<file path="src/rtl/round_ctrl.sv">
// AES-128 encryption round controller: iterates one round per accepted round key
// over a 128-bit state register. Define ROUND_CTRL_ABORT_EN to add the abort input.

module sub_bytes (
   input  logic [127:0] din,
   output logic [127:0] dout
);
   localparam logic [2047:0] SBOX = {
      128'h637c777bf26b6fc53001672bfed7ab76, 128'hca82c97dfa5947f0add4a2af9ca472c0,
      128'hb7fd9326363ff7cc34a5e5f171d83115, 128'h04c723c31896059a071280e2eb27b275,
      128'h09832c1a1b6e5aa0523bd6b329e32f84, 128'h53d100ed20fcb15b6acbbe394a4c58cf,
      128'hd0efaafb434d338545f9027f503c9fa8, 128'h51a3408f929d38f5bcb6da2110fff3d2,
      128'hcd0c13ec5f974417c4a77e3d645d1973, 128'h60814fdc222a908846eeb814de5e0bdb,
      128'he0323a0a4906245cc2d3ac629195e479, 128'he7c8376d8dd54ea96c56f4ea657aae08,
      128'hba78252e1ca6b4c6e8dd741f4bbd8b8a, 128'h703eb5664803f60e613557b986c11d9e,
      128'he1f8981169d98e949b1e87e9ce5528df, 128'h8ca1890dbfe6426841992d0fb054bb16};

   function automatic logic [7:0] sbox(input logic [7:0] a);
      logic [10:0] base;
      base = 11'd2047 - {a, 3'b000};
      return SBOX[base -: 8];
   endfunction

   for (genvar i = 0; i < 16; i++) begin : g_byte
      assign dout[8*i +: 8] = sbox(din[8*i +: 8]);
   end
endmodule

module shift_rows (
   input  logic [127:0] din,
   output logic [127:0] dout
);
   // Byte 4*c+r sits at bits [127-8*(4c+r) -: 8]; row r rotates left by r columns.
   for (genvar c = 0; c < 4; c++) begin : g_col
      for (genvar r = 0; r < 4; r++) begin : g_row
         assign dout[127-8*(4*c+r) -: 8] = din[127-8*(4*((c+r)%4)+r) -: 8];
      end
   end
endmodule

module mix_col (
   input  logic [127:0] din,
   output logic [127:0] dout
);
   function automatic logic [7:0] xt(input logic [7:0] b);
      return {b[6:0], 1'b0} ^ (b[7] ? 8'h1b : 8'h00);
   endfunction

   for (genvar c = 0; c < 4; c++) begin : g_col
      logic [7:0] a0, a1, a2, a3;
      assign a0 = din[127-32*c -: 8];
      assign a1 = din[119-32*c -: 8];
      assign a2 = din[111-32*c -: 8];
      assign a3 = din[103-32*c -: 8];
      assign dout[127-32*c -: 8] = xt(a0) ^ xt(a1) ^ a1 ^ a2 ^ a3;
      assign dout[119-32*c -: 8] = a0 ^ xt(a1) ^ xt(a2) ^ a2 ^ a3;
      assign dout[111-32*c -: 8] = a0 ^ a1 ^ xt(a2) ^ xt(a3) ^ a3;
      assign dout[103-32*c -: 8] = xt(a0) ^ a0 ^ a1 ^ a2 ^ xt(a3);
   end
endmodule

module round_ctrl (
   input  logic         clk,
   input  logic         n_rst,
   input  logic         start,
`ifdef ROUND_CTRL_ABORT_EN
   input  logic         abort,
`endif
   input  logic [127:0] data_in,
   input  logic [127:0] round_key,
   input  logic         key_valid,
   output logic         key_req,
   output logic [3:0]   round_num,
   output logic [127:0] data_out,
   output logic         busy,
   output logic         done
);
   localparam logic [2:0] IDLE  = 3'd0;
   localparam logic [2:0] INIT  = 3'd1;
   localparam logic [2:0] ROUND = 3'd2;
   localparam logic [2:0] FINAL = 3'd3;
   localparam logic [2:0] DONE  = 3'd4;

   logic [2:0]   fsm_q, fsm_d;
   logic [127:0] blk_q, blk_d;
   logic [3:0]   rnd_q, rnd_d;
   logic [127:0] dout_q, dout_d;
   logic [127:0] sb_out, sr_out, mc_out;

   sub_bytes  u_sub_bytes  (.din(blk_q),  .dout(sb_out));
   shift_rows u_shift_rows (.din(sb_out), .dout(sr_out));
   mix_col    u_mix_col    (.din(sr_out), .dout(mc_out));

   assign key_req   = (fsm_q == INIT) || (fsm_q == ROUND) || (fsm_q == FINAL);
   assign busy      = (fsm_q != IDLE);
   assign done      = (fsm_q == DONE);
   assign round_num = rnd_q;
   assign data_out  = dout_q;

   always_comb begin
      fsm_d  = fsm_q;
      blk_d  = blk_q;
      rnd_d  = rnd_q;
      dout_d = dout_q;
      case (fsm_q)
         IDLE: if (start) begin
            blk_d = data_in;
            rnd_d = 4'd0;
            fsm_d = INIT;
         end
         INIT: if (key_valid) begin
            blk_d = blk_q ^ round_key;
            rnd_d = 4'd1;
            fsm_d = ROUND;
         end
         ROUND: if (key_valid) begin
            blk_d = mc_out ^ round_key;
            rnd_d = rnd_q + 4'd1;
            if (rnd_q == 4'd9) fsm_d = FINAL;
         end
         FINAL: if (key_valid) begin
            dout_d = sr_out ^ round_key;
            fsm_d  = DONE;
         end
         DONE:    fsm_d = IDLE;
         default: fsm_d = IDLE;
      endcase
`ifdef ROUND_CTRL_ABORT_EN
      // Abort wins over a same-cycle key and leaves the last ciphertext intact.
      if (abort && key_req) begin
         fsm_d  = IDLE;
         rnd_d  = 4'd0;
         blk_d  = blk_q;
         dout_d = dout_q;
      end
`endif
   end

   always_ff @(posedge clk or negedge n_rst) begin
      if (!n_rst) begin
         fsm_q  <= IDLE;
         blk_q  <= '0;
         rnd_q  <= '0;
         dout_q <= '0;
      end else begin
         fsm_q  <= fsm_d;
         blk_q  <= blk_d;
         rnd_q  <= rnd_d;
         dout_q <= dout_d;
      end
   end
endmodule

</file>
<file path="config.mk">
export PLATFORM = ihp-sg13g2
export DESIGN_NAME = round_ctrl
export DESIGN_NICKNAME = d
export VERILOG_FILES = /design/src/rtl/round_ctrl.sv
export SDC_FILE = /design/constraint.sdc
export NUM_CORES = 2
export LEC_CHECK = 0
export BUFFER_PORTS_ARGS = -buffer_cell sg13g2_buf_4
export CORE_ASPECT_RATIO = 1.25
export CORE_MARGIN = 20
export CORE_UTILIZATION = 60
export DETAILED_ROUTE_END_ITERATION = 6
export PLACE_DENSITY_LB_ADDON = 0.08
export SYNTH_ARGS = -nofsm -noshare
export SYNTH_HDL_FRONTEND = slang
export SYNTH_SLANG_ARGS = --single-unit
</file>
<file path="constraint.sdc">
create_clock -name clk -period 3 [get_ports clk]
set_clock_uncertainty 0.1 [all_clocks]
set_input_delay 0 -clock clk [delete_from_list [all_inputs] [get_ports clk]]
set_output_delay 0 -clock clk [all_outputs]
set_load 0.005 [all_outputs]
</file>
==> summary.txt <==
Run status
  • Status: finished with violations
  • Failing checks: negative setup slack

Global route
  • Antenna violations before repair: 3
  • GR Overflow Total: 0
  • Largest net degree at the start of global routing: 9
  • Grt Metal3 use: 35.4%
  • Top Usage Layer GRT: Metal2
  • Metal2 GRT Util: 52.6%
  • Vias in the first global route: 101514
  • Total GRT Usage: 23.4%
  • First-pass GRT wire length: 787000 um
  • GR Util Metal4: 6.73%

Yosys
  • Top cells by count, synth: o21ai_1, a21oi_1, nand2_1
  • Largest cells by area after synthesis: o21ai_1, dfrbpq_1, buf_8
  • Netlist cell types: 41
  • Area share of the largest cell type after synthesis: 12.7%
  • Main synth FF type: dfrbpq_1
  • Mapped Nets: 13109
  • Post-synth top area cell: o21ai_1
  • Most common cell in the synthesized netlist: o21ai_1
  • Seq/Total Area, Yosys: 8.76%
  • Yosys reg bits: 263
  • Syn. warnings: 1
  • Synth Instances: 12849
  • Syn_area_per_cell: 11.4 um^2
  • Mapped Area: 147000 um^2

Layout
  • P&R area growth vs syn: 3.72%
  • Nets: 14461
  • Post-route cell area: 153000 um^2
  • Share of cells above drive strength 1: 9.51%
  • Multi-input combinational cell area: 102000 um^2
  • Filler instances: 14016
  • Reg area: 12900 um^2

STA
  • Setup_tns: -0.0299 ns
  • Max-fanout violation count: 0
  • Final Cycle Share: 101%
  • Tmin final: 3.03 ns
  • Worst-Margin Slew: 0.730 ns
  • Final Max Tran Viols: 0
  • Max_slew headroom: 70.9%
  • Worst setup margin: -0.0299 ns
  • # setup viols final: 1
  • Final hold violation count: 0
  • Max Fclk: 330 MHz
  • Unrepaired setup endpoints after global routing: yes

Floorplanning
  • Chip height: 593 um
  • Die outline width: 483 um
  • Die area: 287000 um^2
  • Initial Util: 60.6%
  • Row count: 145
  • Tap Cells: 0
  • Core area: 243000 um^2
  • Io pins: 395

Clocking
  • Clk buf depth: 3
  • CTS Buf Count: 43
  • Worst-path clk slew: 0.03 ns
  • Clock Tree Root: buf_16
  • CTS tree: done
  • Worst skew pair latency: 0.32 ns
  • CTS Sinks: 263
  • H-tree depth: 3

Worst setup path
  • Worst setup SP type: flip-flop
  • Crit Path Max Fanout: 8
  • CP Cell Sequence: buf_1, buf_1, nand2b_1, mux4_1, nand3_1, a221oi_1, a21o_1, a22oi_1, xor2_1, xnor2_1, xnor2_1, o21ai_1, mux2_1, nand3_1
  • Req. time, crit path: 3.06 ns
  • Crit end category: flip-flop
  • Critical-path top delay cell: dfrbpq_1
  • Worst r2r path cells: 14
  • Critical path's largest stage delay: 0.27 ns
  • Setup CP Type: flip-flop to flip-flop
  • CP startpoint: blk_q[20]
  • R2R setup slack: -0.03 ns
  • Reg2reg start: blk_q[20]
  • CP Data Arrival Time: 3.09 ns
  • Reg2reg end: blk_q[62]
  • Bufs and invs on worst path: 2
  • Top Family by Delay on Critical Path: compound AO/OA/AOI/OAI gates

Hold path
  • Worst Hold End: blk_q[124]
  • Hold_sp: data_in[124]
  • Hold/Removal Path Class: input port to flip-flop
  • Cells on Worst Hold Path: 5

Place
  • DP Area: 144000 um^2
  • Port Buffer Count: 394
  • Routability cong.: 0.719
  • DP HPWL: 446000 um

Drt
  • DRC violations left: 0
  • Routed WL: 550000 um
  • 1st-iter DRT viols: 16862
  • Mean number of vias per cell: 8.04
  • Router iterations before antenna repair: 6
  • Antenna-violating nets left: 0
  • Drt wl/cell: 38.7 um
  • DR vias: 114221

Flow run
  • Max Cap Viol: 0
layout make-up:
| type | instances | area share [%] |
|---|---|---|
| clock buffer | 50 | 1.49 |
| antenna | 2 | 0.00714 |
| sequential | 263 | 8.49 |
| multi-input combinational | 10171 | 67.2 |
| clock inverter | 3 | 0.0107 |
| inverter | 160 | 0.653 |
| timing repair buffer | 3562 | 22.2 |
through the flow:
step	hold WS [ns]	setup WS (ns)	utilization [%]	std cells
after CTS	0.0261	0.00192	62.2	14107
after detailed placement	0.0864	-0.232	59.3	13764
final	0.0864	-0.0299	62.9	14211
after floorplan	-0.00299	0.771	-	12849
after global placement	0.0950	-0.220	59.3	13764
after global routing	0.0407	-0.0136	62.9	14210
layer usage:
| layer | up-vias | routed length (um) |
|---|---|---|
| Metal1 | 48065 | - |
| Metal2 | 51578 | 201000 |
| Metal3 | 13373 | 229000 |
| Metal4 | 1205 | 106000 |
| Metal5 | - | 14000 |
kinds of logic after synthesis:
logic type	Yosys count	synth area share (%)
and+or+nand+nor	4518	27.2
AOI/OAI and AO/OA	4779	33.1
xor gates and xnor gates	701	6.92
muxes	173	2.29
DFF	263	8.76
buffers and inverters	2415	21.8
worst max-delay path by stage:
stage | cells after the start | endpoint
detailed placement | 15 | blk_q[74]
floorplan | 16 | blk_q[7]
global route | 16 | blk_q[99]
global placement | 15 | blk_q[74]
CTS | 17 | blk_q[2]
finish | 14 | blk_q[62]
sequential cells by signal, summed over array words and instances (netlist names):
name / flops
blk_q: 128
data_out: 128
fsm_q: 3
round_num: 4
timing repair:
action | CTS | global route
setup buffers | 18 | 108
hold buffers | 273 | 0
gates cloned | 0 | 0
setup endpoints to repair | 23 | 97
pin swaps | 11 | 67
resized for setup | 23 | 227
endpoints found under the hold margin | 261 | 0
tightest hold or removal path: cells and delay by family:
kind	cells	cell delay, ns
AOI/OAI and AO/OA	2	0.21
and+or+nand+nor	2	0.18
buffers and inverters	1	0.06
cell usage in the layout, fill, tap and decap left out, drive strengths merged, types with 164 or more instances in the layout:
master       instances
nor2               909
nand2b             409
dfrbpq             263
o21ai             2066
xor2               236
a21o               242
and2               222
a21oi             1294
a221oi             618
or2                198
nor3               259
dlygate4sd3        273
a22oi              559
nand4              164
nand2             1049
xnor2              465
nor2b              382
buf               3339
nand3              403
Power is not shown: default switching activity piles up to over one toggle a cycle in this logic, so the estimate is an artifact.
